--- src/rtl/fetch_unit_pkg.sv ---
// Shared definitions for the fetch stage and the control decoder.
// Holds the datapath width, the default reset PC, and the bit positions
// of the opcode/funct3 fields so that every consumer slices identically.
package fetch_unit_pkg;

   localparam int unsigned XLEN             = 32;
   localparam logic [31:0] RESET_PC_DEFAULT = 32'h0000_0000;

   localparam int unsigned OPC_LSB = 0;
   localparam int unsigned OPC_MSB = 6;
   localparam int unsigned F3_LSB  = 12;
   localparam int unsigned F3_MSB  = 14;

endpackage

--- src/rtl/fetch_unit_if.sv ---
// Instruction-memory bus between the fetch stage (master) and memory (slave).
//   imem_req_valid/ready/addr : word fetch request channel
//   imem_rsp_valid/data       : in-order response channel, no backpressure
interface fetch_unit_if #(
   parameter int unsigned XLEN = fetch_unit_pkg::XLEN
);
   import fetch_unit_pkg::*;

   logic            imem_req_valid;
   logic            imem_req_ready;
   logic [XLEN-1:0] imem_req_addr;
   logic            imem_rsp_valid;
   logic [XLEN-1:0] imem_rsp_data;

   modport master (
      output imem_req_valid, imem_req_addr,
      input  imem_req_ready, imem_rsp_valid, imem_rsp_data
   );

   modport slave (
      input  imem_req_valid, imem_req_addr,
      output imem_req_ready, imem_rsp_valid, imem_rsp_data
   );

endinterface

--- src/rtl/fetch_unit_fifo.sv ---
// fetch_fifo: DEPTH-entry synchronous FIFO (DEPTH a power of two).
//   clk, rst : clock, synchronous active-high reset
//   flush    : empties the FIFO; a push in the same cycle is discarded
//   push/pop : write wdata / advance head; pop on empty is ignored
//   rdata    : head entry
//   count    : number of valid entries
module fetch_fifo #(
   parameter int unsigned WIDTH = 32,
   parameter int unsigned DEPTH = 2
) (
   input  logic                         clk,
   input  logic                         rst,
   input  logic                         flush,
   input  logic                         push,
   input  logic                         pop,
   input  logic [WIDTH-1:0]             wdata,
   output logic [WIDTH-1:0]             rdata,
   output logic [$clog2(DEPTH+1)-1:0]   count
);
   import fetch_unit_pkg::*;

   localparam int unsigned AW = $clog2(DEPTH);
   localparam int unsigned CW = $clog2(DEPTH+1);

   logic [AW-1:0]    rd_ptr_q, rd_ptr_d;
   logic [AW-1:0]    wr_ptr_q, wr_ptr_d;
   logic [CW-1:0]    count_q, count_d;
   logic [WIDTH-1:0] mem_q [DEPTH];
   logic [WIDTH-1:0] mem_d [DEPTH];
   logic             do_push, do_pop, full;

   assign full    = (count_q == CW'(DEPTH));
   assign do_pop  = pop && (count_q != '0);
   assign do_push = push && (!full || do_pop);

   always_comb begin
      rd_ptr_d = rd_ptr_q;
      wr_ptr_d = wr_ptr_q;
      count_d  = count_q;
      mem_d    = mem_q;
      if (flush) begin
         rd_ptr_d = '0;
         wr_ptr_d = '0;
         count_d  = '0;
      end else begin
         if (do_push) begin
            mem_d[wr_ptr_q] = wdata;
            wr_ptr_d        = wr_ptr_q + AW'(1);
         end
         if (do_pop) begin
            rd_ptr_d = rd_ptr_q + AW'(1);
         end
         count_d = count_q + CW'(do_push) - CW'(do_pop);
      end
   end

   always_ff @(posedge clk) begin
      if (rst) begin
         rd_ptr_q <= '0;
         wr_ptr_q <= '0;
         count_q  <= '0;
      end else begin
         rd_ptr_q <= rd_ptr_d;
         wr_ptr_q <= wr_ptr_d;
         count_q  <= count_d;
      end
   end

   // Storage needs no reset: count gates every read of it.
   always_ff @(posedge clk) begin
      mem_q <= mem_d;
   end

   assign rdata = mem_q[rd_ptr_q];
   assign count = count_q;

   a_no_overflow: assert property (@(posedge clk) disable iff (rst)
      !(push && !flush && full && !pop));

endmodule

--- src/rtl/fetch_unit.sv ---
// fetch_unit: instruction fetch stage.
//   clk, rst        : clock, synchronous active-high reset
//   imem            : instruction-memory bus (master side)
//   PC_Src          : redirect from control (branch taken / jump)
//   pc_target       : redirect address (low two bits ignored)
//   stall           : downstream not accepting this cycle
//   instr_valid     : head instruction valid
//   instr, instr_pc : head instruction word and its address
//   opcode, funct3  : fields sliced from the head instruction
module fetch_unit #(
   parameter int unsigned     XLEN     = fetch_unit_pkg::XLEN,
   parameter logic [XLEN-1:0] RESET_PC = XLEN'(fetch_unit_pkg::RESET_PC_DEFAULT),
   parameter int unsigned     DEPTH    = 2
) (
   input  logic            clk,
   input  logic            rst,
   fetch_unit_if.master    imem,
   input  logic            PC_Src,
   input  logic [XLEN-1:0] pc_target,
   input  logic            stall,
   output logic            instr_valid,
   output logic [XLEN-1:0] instr,
   output logic [XLEN-1:0] instr_pc,
   output logic [6:0]      opcode,
   output logic [2:0]      funct3
);
   import fetch_unit_pkg::*;

   localparam int unsigned CW = $clog2(DEPTH+1);

   logic [XLEN-1:0]   pc_q, pc_d;
   logic [CW-1:0]     outstanding_q, outstanding_d;
   logic [CW-1:0]     drop_cnt_q, drop_cnt_d;

   logic [CW-1:0]     ib_count, aq_count;
   logic [2*XLEN-1:0] ib_head;
   logic [XLEN-1:0]   aq_head;

   logic req_valid, req_fire, rsp, rsp_live, ib_push, ib_pop;

   // Credit covers both in-flight requests (including ones marked for drop)
   // and buffered instructions, so the buffer can never overflow.
   assign req_valid = !rst && !PC_Src &&
                      (({1'b0, outstanding_q} + {1'b0, ib_count}) < (CW+1)'(DEPTH));
   assign req_fire  = req_valid && imem.imem_req_ready;
   assign rsp       = imem.imem_rsp_valid;
   assign rsp_live  = rsp && (drop_cnt_q == '0);
   assign ib_push   = rsp_live && !PC_Src;
   assign ib_pop    = instr_valid && !stall && !PC_Src;

   assign imem.imem_req_valid = req_valid;
   assign imem.imem_req_addr  = pc_q;

   always_comb begin
      pc_d          = pc_q;
      outstanding_d = outstanding_q + CW'(req_fire) - CW'(rsp);
      drop_cnt_d    = drop_cnt_q;
      if (PC_Src) begin
         pc_d       = pc_target & ~XLEN'(3);
         // Everything still in flight after this edge must be discarded;
         // a response landing this cycle is already gone.
         drop_cnt_d = outstanding_q - CW'(rsp);
      end else begin
         if (req_fire) begin
            pc_d = pc_q + XLEN'(4);
         end
         if (rsp && (drop_cnt_q != '0)) begin
            drop_cnt_d = drop_cnt_q - CW'(1);
         end
      end
   end

   always_ff @(posedge clk) begin
      if (rst) begin
         pc_q          <= RESET_PC;
         outstanding_q <= '0;
         drop_cnt_q    <= '0;
      end else begin
         pc_q          <= pc_d;
         outstanding_q <= outstanding_d;
         drop_cnt_q    <= drop_cnt_d;
      end
   end

   // Address of every live request, popped as its response returns.
   fetch_fifo #(.WIDTH(XLEN), .DEPTH(DEPTH)) u_addrq (
      .clk   (clk),
      .rst   (rst),
      .flush (PC_Src),
      .push  (req_fire),
      .pop   (rsp_live),
      .wdata (pc_q),
      .rdata (aq_head),
      .count (aq_count)
   );

   fetch_fifo #(.WIDTH(2*XLEN), .DEPTH(DEPTH)) u_ibuf (
      .clk   (clk),
      .rst   (rst),
      .flush (PC_Src),
      .push  (ib_push),
      .pop   (ib_pop),
      .wdata ({imem.imem_rsp_data, aq_head}),
      .rdata (ib_head),
      .count (ib_count)
   );

   assign instr_valid = !rst && (ib_count != '0);
   assign instr       = ib_head[2*XLEN-1:XLEN];
   assign instr_pc    = ib_head[XLEN-1:0];
   assign opcode      = instr[OPC_MSB:OPC_LSB];
   assign funct3      = instr[F3_MSB:F3_LSB];

   a_addrq_tracks: assert property (@(posedge clk) disable iff (rst)
      aq_count == outstanding_q - drop_cnt_q);

endmodule
--- src/flat_wrapper.sv ---
// flat-port wrapper written by rule: the top's interface ports become plain ports
module fetch_unit_flat import fetch_unit_pkg::*;
#(
   parameter int unsigned     XLEN     = fetch_unit_pkg::XLEN,
   parameter logic [XLEN-1:0] RESET_PC = XLEN'(fetch_unit_pkg::RESET_PC_DEFAULT),
   parameter int unsigned     DEPTH    = 2
)
  (clk, rst, PC_Src, pc_target, stall, instr_valid, instr, instr_pc, opcode, funct3, imem_imem_req_valid, imem_imem_req_addr, imem_imem_req_ready, imem_imem_rsp_valid, imem_imem_rsp_data);
  fetch_unit_if #(.XLEN(XLEN)) imem_i ();
  input  logic clk;
  input  logic rst;
  input  logic PC_Src;
  input  logic [XLEN-1:0] pc_target;
  input  logic stall;
  output logic instr_valid;
  output logic [XLEN-1:0] instr;
  output logic [XLEN-1:0] instr_pc;
  output logic [6:0] opcode;
  output logic [2:0] funct3;
  output wire logic [$bits(imem_i.imem_req_valid)-1:0] imem_imem_req_valid;
  output wire logic [$bits(imem_i.imem_req_addr)-1:0] imem_imem_req_addr;
  input wire logic [$bits(imem_i.imem_req_ready)-1:0] imem_imem_req_ready;
  input wire logic [$bits(imem_i.imem_rsp_valid)-1:0] imem_imem_rsp_valid;
  input wire logic [$bits(imem_i.imem_rsp_data)-1:0] imem_imem_rsp_data;
  assign imem_imem_req_valid = imem_i.imem_req_valid;
  assign imem_imem_req_addr = imem_i.imem_req_addr;
  assign imem_i.imem_req_ready = imem_imem_req_ready;
  assign imem_i.imem_rsp_valid = imem_imem_rsp_valid;
  assign imem_i.imem_rsp_data = imem_imem_rsp_data;
  fetch_unit #(.XLEN(XLEN), .RESET_PC(RESET_PC), .DEPTH(DEPTH)) u_core (.clk(clk), .rst(rst), .imem(imem_i), .PC_Src(PC_Src), .pc_target(pc_target), .stall(stall), .instr_valid(instr_valid), .instr(instr), .instr_pc(instr_pc), .opcode(opcode), .funct3(funct3));
endmodule
--- config.mk ---
export PLATFORM = asap7
export DESIGN_NAME = fetch_unit_flat
export DESIGN_NICKNAME = d
export VERILOG_FILES = /design/src/rtl/fetch_unit_pkg.sv /design/src/rtl/fetch_unit_if.sv /design/src/rtl/fetch_unit_fifo.sv /design/src/rtl/fetch_unit.sv /design/src/flat_wrapper.sv
export SDC_FILE = /design/constraint.sdc
export NUM_CORES = 1
export LEC_CHECK = 0
export BUFFER_PORTS_ARGS = -buffer_cell BUFx4_ASAP7_75t_R
export CAP_MARGIN = 20
export CORE_MARGIN = 1
export CORE_UTILIZATION = 30
export CORNER = BC
export DETAILED_ROUTE_END_ITERATION = 12
export GPL_TIMING_DRIVEN = 0
export PLACE_DENSITY = 0.57
export SYNTH_ARGS = -nofsm -noshare
export SYNTH_HDL_FRONTEND = slang
export SYNTH_SLANG_ARGS = --single-unit
--- constraint.sdc ---
# times in ps, capacitances in fF
create_clock -name clk -period 285 [get_ports clk]
set_clock_uncertainty 20 [all_clocks]
set_input_delay 28.5 -clock clk [delete_from_list [all_inputs] [get_ports clk]]
set_output_delay 28.5 -clock clk [all_outputs]
set_load 3 [all_outputs]
==> impl_metrics.csv, run 1 <==
group,metric,value,unit
power_and_ir_drop,power_per_cell_area,21800,mW/mm^2
sta,transition_time_at_the_pin_with_the_least_slew_margin,75.5,ps
worst_setup_path,worst_ep_arrival_time,314,ps
worst_setup_path,crit_required,323,ps
synthesis,ys_warnings,1,
die,io_pins,178,
clock_network,clock_latency,64,ps
die,fp-row-count,84,
die,core_area,517,sq um
power_and_ir_drop,vdd_ir_drop_max,5510,uV
die,die_width,24.8,um
sta,slew_headroom,0.764,
clock_network,clkTransAtPathRegs,15,ps
synthesis,synth.yosys.seq_area_share,0.422,
routing,drt-pass1-iter-count,3,
sta,final-hold-violation-count,0,
grt,first_global_vias,11200,
routing,route.detailed.wl_per_inst,2.04,um
synthesis,synth_adder_area_share,0,
routing,dr_vias_cell,6.39,
placement,gp_congestion,0.520,
final_layout,design.final.nets,1765,
synthesis,synthesis.instances,1260,
synthesis,yosys.area_share.simple,0.226,
final_layout,diode_insertion_count_for_antenna_repair,0,
placement,dpl.hpwl,2740,um
clock_network,postCtsSetupBuffers,0,
routing,routed_wl_m3,1780,um
final_layout,fill_cells,2629,
worst_setup_path,worstRegToRegCells,9,
worst_setup_path,start_kind,"flop",
routing,route.m4.wl,273,um
routing,route.layer.m2.wl,1680,um
routing,postRouteAntennaNets,0,
final_layout,final_layout_size_suffix_gt1_frac,0.488,
grt,grt_max_degree,26,
die,die_height,24.8,um
sta,post-route-min-period,276,ps
clock_network,cts.path.max_buffers,3,
clock_network,tritoncts_buffer_count,14,
synthesis,compound_gate_fraction_of_synth_area,0.248,
placement,dp_worst_setup_slack,12.3,ps
synthesis,yosys.area_share.xor_xnor,0.0114,
synthesis,cell_variety_after_synth,33,
clock_network,numClockSinks,226,
worst_hold_path,min_path_type,"input pin to flop",
clock_network,cts_tree,"built",
worst_hold_path,timing.hold.worst_path_depth,5,
sta,fmax,3.63,GHz
routing,drt-initial-drc-count,152,
run,maxCapViolations,0,
synthesis,synth.avg_cell_area,0.124,sq um
power_and_ir_drop,p_leak,0.129,uW
worst_setup_path,critical_path_peak_fanout,10,
routing,finalWirelength,3820,um
synthesis,netlist_area,156,sq um
worst_setup_path,timing_worst_setup_path_type,"flop to flop",
synthesis,dominant_combinational_cell_family_by_area_after_synthesis,"compound AO/OA/AOI/OAI gates",
clock_network,cts_root_buf,"BUFx8",
clock_network,h-tree-depth,1,
grt,global_route.usage.total,0.0740,
die,initial_core_utilization,0.302,
sta,timing_max_transition_violations_final,0,
routing,vias,12000,
routing,drc_errors,0,
final_layout,layout-area-overhead-vs-synth,29.6,%
run_status,outcome,"complete, no violations",
sta,finalSetupTns,0,ps
die,die_area,616,sq um
sta,rsz0062_at_grt,"no",
sta,final_critical_path_setup_slack,9.16,ps
grt,grt_first_pass_wirelength,5910,um
placement,placement.io_buffers,170,
sta,final_min_period_over_clock_period,0.968,
worst_setup_path,endpoint_kind,"flop",
sta,final-setup-viol-count,0,
synthesis,yosys_register_bits,226,
final_layout,final_util,0.392,
grt,grt.overflow.total,0,
==> area by class of cell <==
cell class / instances / area [sq um] / area share
clock buffer: 18 / 5.28 / 0.0260
sequential: 226 / 65.9 / 0.325
tie: 4 / 0.175 / 0.000863
timing repair buffer: 416 / 35.3 / 0.174
buffer: 113 / 8.68 / 0.0428
clock inverter: 6 / 0.554 / 0.00273
multi-input combinational: 781 / 75.8 / 0.374
inverter: 139 / 6.08 / 0.0300
tap: 168 / 4.90 / 0.0242
==> flip-flops by register name, indices dropped and copies added, names as in the netlist <==
signal and count:
u_core.u_addrq.count 2, u_core.u_ibuf.wr_ptr_q 1, u_core.u_ibuf.rd_ptr_q 1, u_core.u_addrq.rd_ptr_q 1
u_core.outstanding_q 2, u_core.drop_cnt_q 2, u_core.imem.imem_req_addr 30, u_core.u_addrq.mem_q 60
u_core.u_ibuf.count 2, u_core.u_ibuf.mem_q 124, u_core.u_addrq.wr_ptr_q 1
==> cells in the final DEF (no fill, tap or decap), drive strengths merged <==
master	instances
AO221	1
TIELO	4
XOR2	3
XNOR2	8
NAND3	1
AO32	14
NAND2	204
AOI211	2
AND3	14
OR4	14
NOR2	86
OR5	4
AO21	78
AOI21	41
INV	145
AND4	3
NOR3	2
OAI21	7
AND2	41
OA211	14
BUF	547
AO222	1
OR2	6
AO22	11
OA21	205
OR3	21
DFFHQN	226
==> final timing paths <==
| path | from | end | slack (ps) |
|---|---|---|---|
| setup / recovery | u_core.imem.imem_req_addr[5] | u_core.imem.imem_req_addr[16] | 9 |
| hold / removal | imem_imem_rsp_data[2] | u_core.u_ibuf.mem_q[34] | 2 |
| setup reg to reg | u_core.imem.imem_req_addr[5] | u_core.imem.imem_req_addr[16] | 9 |
| hold reg to reg | u_core.u_addrq.mem_q[55] | u_core.u_addrq.mem_q[55] | 16 |
==> power breakdown <==
group | total, uW | switching [uW] | internal, uW
clock | 997 | 458 | 539
sequential | 1940 | 228 | 1710
combinational | 1490 | 605 | 887
total | 4430 | 1290 | 3130
==> synthesized netlist by cell type, drive strengths merged <==
master    n  share of area
OR2       6         0.0035
INV     139          0.039
NAND2   204           0.11
AO221     1        0.00093
TIELO     1        0.00028
AO21     78          0.044
XOR2      3         0.0031
OR5       4         0.0030
AOI21    41          0.031
AOI211    2         0.0022
AND2     41          0.023
NAND3     1         0.0010
OR3      21          0.012
DFFHQN  226           0.42
AO32     14          0.010
BUF     113          0.054
AO222     1         0.0011
NOR3      2         0.0021
AND3     14         0.0078
OA211    14          0.010
AO22     11         0.0092
XNOR2     8         0.0083
OR4      14         0.0092
OAI21     7         0.0052
OA21    205           0.13
NOR2     86          0.048
AND4      3         0.0020
==> through the flow <==
step	power [uW]	instance area, sq um	cells	hold slack [ps]
3_3_place_gp	3360	179	1601	16.3
6_report	4430	203	1871	1.94
3_5_place_dp	3370	179	1601	16.5
4_1_cts	4450	202	1864	0.0686
5_1_grt	4570	203	1871	0.0217
2_1_floorplan	2990	156	1263	12.1
==> cells by family after synthesis <==
kind of cell    count (synthesis)
simple gates                  396
other cells                     1
flops                         226
compound gates                374
buf+inv                       252
xor+xnor                       11
==> metal layers <==
layer  GRT usage  part of all wire  vias up
M7             0                 0        -
M1             -                 -     4915
M2         0.179              0.44     6489
M3         0.149              0.47      481
M6             0                 0        0
M4        0.0198             0.071       74
M5        0.0113             0.022        0
==> worst max-delay path, cell delays in order, from the launching register on <==
cell      delay (ps)
DFFHQNx1          54
OR5x1             39
BUFx6f            17
OR4x2             41
BUFx6f            23
OA21x2            18
OA211x2           21
BUFx2             14
NOR2x1             6
BUFx2             14
==> repair_timing <==
action                                  4_1_cts  5_1_grt
resized for setup                             6        2
hold buffers                                239        7
endpoints found under the setup margin       60       10
hold endpoints to repair                    101        7
No activity file was read; power rests on OpenSTA's default activity.
==> inputs of run 2 (changes only) <==
- CORE_ASPECT_RATIO: default -> 0.8
==> run 2 against run 1 <==
  * Sequential power about the same
  * Clock-buffer cell count is 4 higher
  * Via count rose by 1.2%
  * Cell count rose by 0.32%
  * Routed wire length is 2.5% higher
  * Maximum frequency fell by 1.6%
  * Combinational power hardly changed
  * Largest cell class unchanged
  * Highest routed layer unchanged
==> impl_metrics.csv, run 2 (synthesized netlist as in run 1, its figures left out) <==
group,metric,value,unit
grt,grt_max_degree,24,
final_layout,most-common-layout-cells,"BUFx2, DFFHQNx1, OA21x2",
routing,finalWirelength,3910,um
placement,gp_congestion,0.555,
worst_setup_path,start_kind,"flop",
die,fp-row-count,75,
grt,grt_first_pass_wirelength,5970,um
power_and_ir_drop,p_leak,0.128,uW
clock_network,tritoncts_buffer_count,14,
sta,fmax,3.57,GHz
clock_network,cts.path.max_buffers,3,
routing,route.m4.wl,317,um
clock_network,numClockSinks,226,
worst_setup_path,timing_worst_setup_path_type,"flop to flop",
die,die_height,22.4,um
routing,route.detailed.wl_per_inst,2.09,um
routing,postRouteAntennaNets,0,
routing,drc_errors,0,
die,die_width,27.5,um
sta,final_critical_path_setup_slack,4.74,ps
final_layout,final_layout_size_suffix_gt1_frac,0.484,
routing,routed_wl_m3,1720,um
worst_hold_path,min_path_type,"input pin to flop",
final_layout,max_flop_register,"u_core.u_ibuf.mem_q",
run,maxCapViolations,0,
clock_network,clkTransAtPathRegs,17,ps
final_layout,final_common_cell,"BUFx2",
sta,post-route-min-period,280,ps
worst_setup_path,worst_ep_arrival_time,315,ps
final_layout,design.final.nets,1752,
grt,grt.overflow.total,0,
die,die_area,617,sq um
grt,first_global_vias,11100,
routing,drt-initial-drc-count,181,
die,io_pins,178,
worst_setup_path,crit_required,320,ps
final_layout,layout-area-overhead-vs-synth,29.3,%
sta,final-setup-viol-count,0,
sta,rsz0062_at_grt,"no",
routing,vias,12100,
routing,route.layer.m2.wl,1790,um
sta,transition_time_at_the_pin_with_the_least_slew_margin,76.3,ps
worst_setup_path,endpoint_kind,"flop",
worst_setup_path,critical_path_peak_fanout,10,
placement,dpl.hpwl,2790,um
sta,final_min_period_over_clock_period,0.983,
sta,final-hold-violation-count,0,
clock_network,h-tree-depth,1,
die,core_area,516,sq um
routing,dr_vias_cell,6.45,
die,initial_core_utilization,0.303,
final_layout,diode_insertion_count_for_antenna_repair,0,
placement,placement.io_buffers,170,
final_layout,largest_register_ff_count,124,
sta,slew_headroom,0.762,
routing,drt-pass1-iter-count,4,
clock_network,cts_tree,"built",
power_and_ir_drop,vdd_ir_drop_max,6770,uV
sta,timing_max_transition_violations_final,0,
grt,global_route.usage.total,0.0752,
clock_network,cts_root_buf,"BUFx8",
run_status,outcome,"complete, no violations",
clock_network,clock_latency,64,ps
placement,dp_worst_setup_slack,12.1,ps
power_and_ir_drop,power_per_cell_area,21700,mW/mm^2
sta,finalSetupTns,0,ps
-- run 2: changes by cell type in the layout (fill, tap and decap cells not counted) --
cell | previous run | this run
BUFx2 | 349 | 339
BUFx24 | 1 | 0
BUFx4f | 2 | 4
CKINVDCx6p67 | 0 | 1
INVx3 | 3 | 0
INVx5 | 1 | 0
INVx6 | 2 | 0
-- run 2: critical path, cell delays in order, from the launching register on --
cell      delay, ps
DFFHQNx1         55
OR5x1            40
BUFx6f           17
OR4x2            41
BUFx6f           22
OA21x2           18
OA211x2          21
BUFx2            14
NOR2x1            6
BUFx2            14
-- run 2: through the flow --
step                instances   util  hold WS, ps  area [sq um]  total power [uW]
floorplan                1263      -         12.1           156              2990
global placement         1621  0.347         16.2           179              3360
detailed placement       1621  0.347         16.5           179              3370
CTS                      1874  0.391        0.108           202              4400
global route             1877  0.391        0.142           202              4510
finish                   1877  0.391         1.21           202              4380
-- run 2: per-layer routing --
metal,vias to the layer above,track usage,share of wire
M7,-,0,0
M6,0,0,0
M5,0,0.0108,0.020
M4,103,0.0199,0.081
M3,607,0.141,0.44
M2,6507,0.196,0.46
M1,4889,-,-
-- run 2: final cells by class --
type	count	area, sq um
plain buffers	113	8.68
clock buffers	22	5.29
clock inverters	1	0.350
fillers	2561	314
inverters	139	6.08
multi-input cells	781	75.8
flip-flops and latches	226	65.9
well taps	188	5.48
tie cells	4	0.175
repair buffers	403	34.3
-- run 2: path summary, 6_finish.rpt --
kind	startpoint	end	slack (ps)	cells past startpoint
worst max-delay path	u_core.imem.imem_req_addr[5]	u_core.imem.imem_req_addr[16]	5	9
worst min-delay path	imem_imem_rsp_data[20]	u_core.u_ibuf.mem_q[52]	1	5
worst max register to register	u_core.imem.imem_req_addr[5]	u_core.imem.imem_req_addr[16]	5	9
worst min register to register	u_core.u_addrq.mem_q[60]	u_core.u_addrq.mem_q[60]	16	1
-- run 2: power by group --
group	total, uW	switching [uW]	internal (uW)
Combinational	1490	610	885
Sequential	1940	228	1710
Clock	950	438	512
Total	4380	1280	3100
-- run 2: what timing repair did --
action | CTS | global route
hold endpoints to repair | 101 | 3
gates resized for setup | 5 | 3
endpoints found under the setup margin | 40 | 19
setup buffers | 0 | 0
hold buffers | 230 | 3
==> inputs of run 3 (changes only) <==
- HOLD_SLACK_MARGIN: default -> 5.0
==> run 3 against run 2 <==
  * Sequential power about the same
  * Power is 0.26% higher
  * Critical path depth did not move
  * Routed wire length up 0.72%
  * Maximum frequency grew 0.38%
  * Worst setup slack gained 1.1 ps
  * Via count increased by 1.2%
  * Non-clock buffer count is 35 higher
  * Cell area increased by 1.3%
  * Combinational power hardly changed
  * Critical path type unchanged
  * Critical endpoint unchanged
  * Largest cell class unchanged
==> impl_metrics.csv, run 3 (synthesized netlist as in run 1, its figures left out) <==
group,metric,value,unit
sta,post-route-min-period,279,ps
run_status,outcome,"complete, no violations",
final_layout,layout-area-overhead-vs-synth,30.9,%
clock_network,cts_tree,"built",
routing,route.layer.m2.wl,1790,um
grt,first_global_vias,11300,
routing,route.detailed.wl_per_inst,2.06,um
die,io_pins,178,
worst_setup_path,cpMaxStageDelayCell,"DFFHQNx1",
grt,grt.overflow.total,0,
worst_setup_path,critical_path.n_buffers_inverters,4,
final_layout,design.final.nets,1787,
die,die_width,27.5,um
die,core_area,516,sq um
sta,final-hold-violation-count,0,
worst_setup_path,worst_ep_arrival_time,314,ps
routing,route.m4.wl,318,um
sta,final_min_period_over_clock_period,0.980,
worst_setup_path,critical_path.startpoint,"u_core.imem.imem_req_addr[5]",
grt,global_route.usage.total,0.0758,
worst_setup_path,worst_path_dominant_cell_family,"simple AND/OR/NAND/NOR gates",
worst_setup_path,start_kind,"flop",
clock_network,clock_latency,63,ps
sta,hold_slack,7.50,ps
power_and_ir_drop,power.total,4390,uW
routing,postRouteAntennaNets,0,
routing,vias,12300,
placement,post-place-cells,1621,
die,fp-row-count,75,
die,die_height,22.4,um
grt,grt_first_pass_wirelength,6030,um
routing,routed_wl_m3,1760,um
clock_network,cts.path.max_buffers,3,
die,die_area,617,sq um
placement,placement.io_buffers,170,
clock_network,clkTransAtPathRegs,15,ps
worst_setup_path,critical_path_peak_fanout,10,
final_layout,finalNonFillerCells,1912,
sta,finalSetupTns,0,ps
sta,slew_headroom,0.755,
placement,gp_congestion,0.555,
sta,transition_time_at_the_pin_with_the_least_slew_margin,78.4,ps
clock_network,h-tree-depth,1,
run,maxCapViolations,0,
grt,grt_max_degree,24,
routing,drt-initial-drc-count,148,
sta,final-setup-viol-count,0,
worst_setup_path,critPathMaxStageDelay,55,ps
clock_network,numClockSinks,226,
final_layout,most-common-layout-cells,"BUFx2, DFFHQNx1, OA21x2",
routing,drt-pass1-iter-count,4,
worst_setup_path,worstPathCellList,"OR5x1, BUFx6f, OR4x2, BUFx6f, OA21x2, OA211x2, BUFx2, NOR2x1, BUFx2",
worst_setup_path,worstReg2RegStart,"u_core.imem.imem_req_addr[5]",
power_and_ir_drop,p_leak,0.129,uW
sta,fmax,3.58,GHz
power_and_ir_drop,power_per_cell_area,21500,mW/mm^2
final_layout,largest_register_ff_count,124,
final_layout,max_flop_register,"u_core.u_ibuf.mem_q",
power_and_ir_drop,vdd_ir_drop_max,6780,uV
final_layout,final_common_cell,"BUFx2",
placement,dpl.hpwl,2790,um
worst_setup_path,timing_worst_setup_path_type,"flop to flop",
clock_network,cts_root_buf,"BUFx8",
sta,timing_max_transition_violations_final,0,
routing,dr_vias_cell,6.41,
routing,drc_errors,0,
worst_hold_path,timing.hold.worst.start,"imem_imem_rsp_valid",
clock_network,tritoncts_buffer_count,14,
worst_setup_path,endpoint_kind,"flop",
worst_hold_path,min_path_type,"input pin to flop",
final_layout,diode_insertion_count_for_antenna_repair,0,
worst_setup_path,crit_required,320,ps
final_layout,final_layout_size_suffix_gt1_frac,0.494,
sta,rsz0062_at_grt,"no",
die,initial_core_utilization,0.303,
routing,finalWirelength,3940,um
run 3: what timing repair did:
| item | CTS | global route |
|---|---|---|
| endpoints found under the setup margin | 40 | 19 |
| setup buffers | 0 | 0 |
| gates resized for setup | 5 | 3 |
| hold buffers | 268 | 0 |
| hold endpoints to repair | 103 | 0 |
run 3: per-stage QoR:
stage                util  setup slack (ps)  instance area [sq um]
global route        0.396              2.10                    205
detailed placement  0.347              12.1                    179
finish              0.396              5.80                    205
CTS                 0.396             0.301                    205
global placement    0.347              12.0                    179
floorplan               -              27.2                    156
run 3: report_power, final:
part / switching, uW / leakage [uW] / internal, uW
combinational: 613 / 0.0895 / 893
clock: 438 / 0.00525 / 512
sequential: 228 / 0.0344 / 1710
run 3: area by class of cell:
type | count | area (sq um)
fill | 2557 | 312
multi-input combinational | 781 | 75.8
sequential | 226 | 65.9
timing repair buffer | 438 | 36.9
buffer | 113 | 8.68
inverter | 139 | 6.08
tap | 188 | 5.48
clock buffer | 22 | 5.29
clock inverter | 1 | 0.350
tie | 4 | 0.175
run 3: final timing paths:
kind	to	slack (ps)	depth (start not counted)
worst max register to register	u_core.imem.imem_req_addr[16]	6	9
worst min register to register	u_core.u_addrq.mem_q[60]	16	1
worst min-delay path	u_core.drop_cnt_q[0]	7	6
worst max-delay path	u_core.imem.imem_req_addr[16]	6	9
run 3: worst reg2reg max path, stage delays in order (launching register included):
cell and delay, ps:
DFFHQNx1 55, OR5x1 40, BUFx6f 17, OR4x2 42
BUFx6f 23, OA21x2 19, OA211x2 21, BUFx2 14
NOR2x1 6, BUFx2 14
run 3: layer usage:
layer  GRT usage  vias to the layer above  share of wire
M7             0                        -              0
M1             -                     4959              -
M2         0.196                     6566           0.45
M6             0                        0              0
M5        0.0104                        0          0.019
M4        0.0199                      101          0.081
M3         0.143                      629           0.45
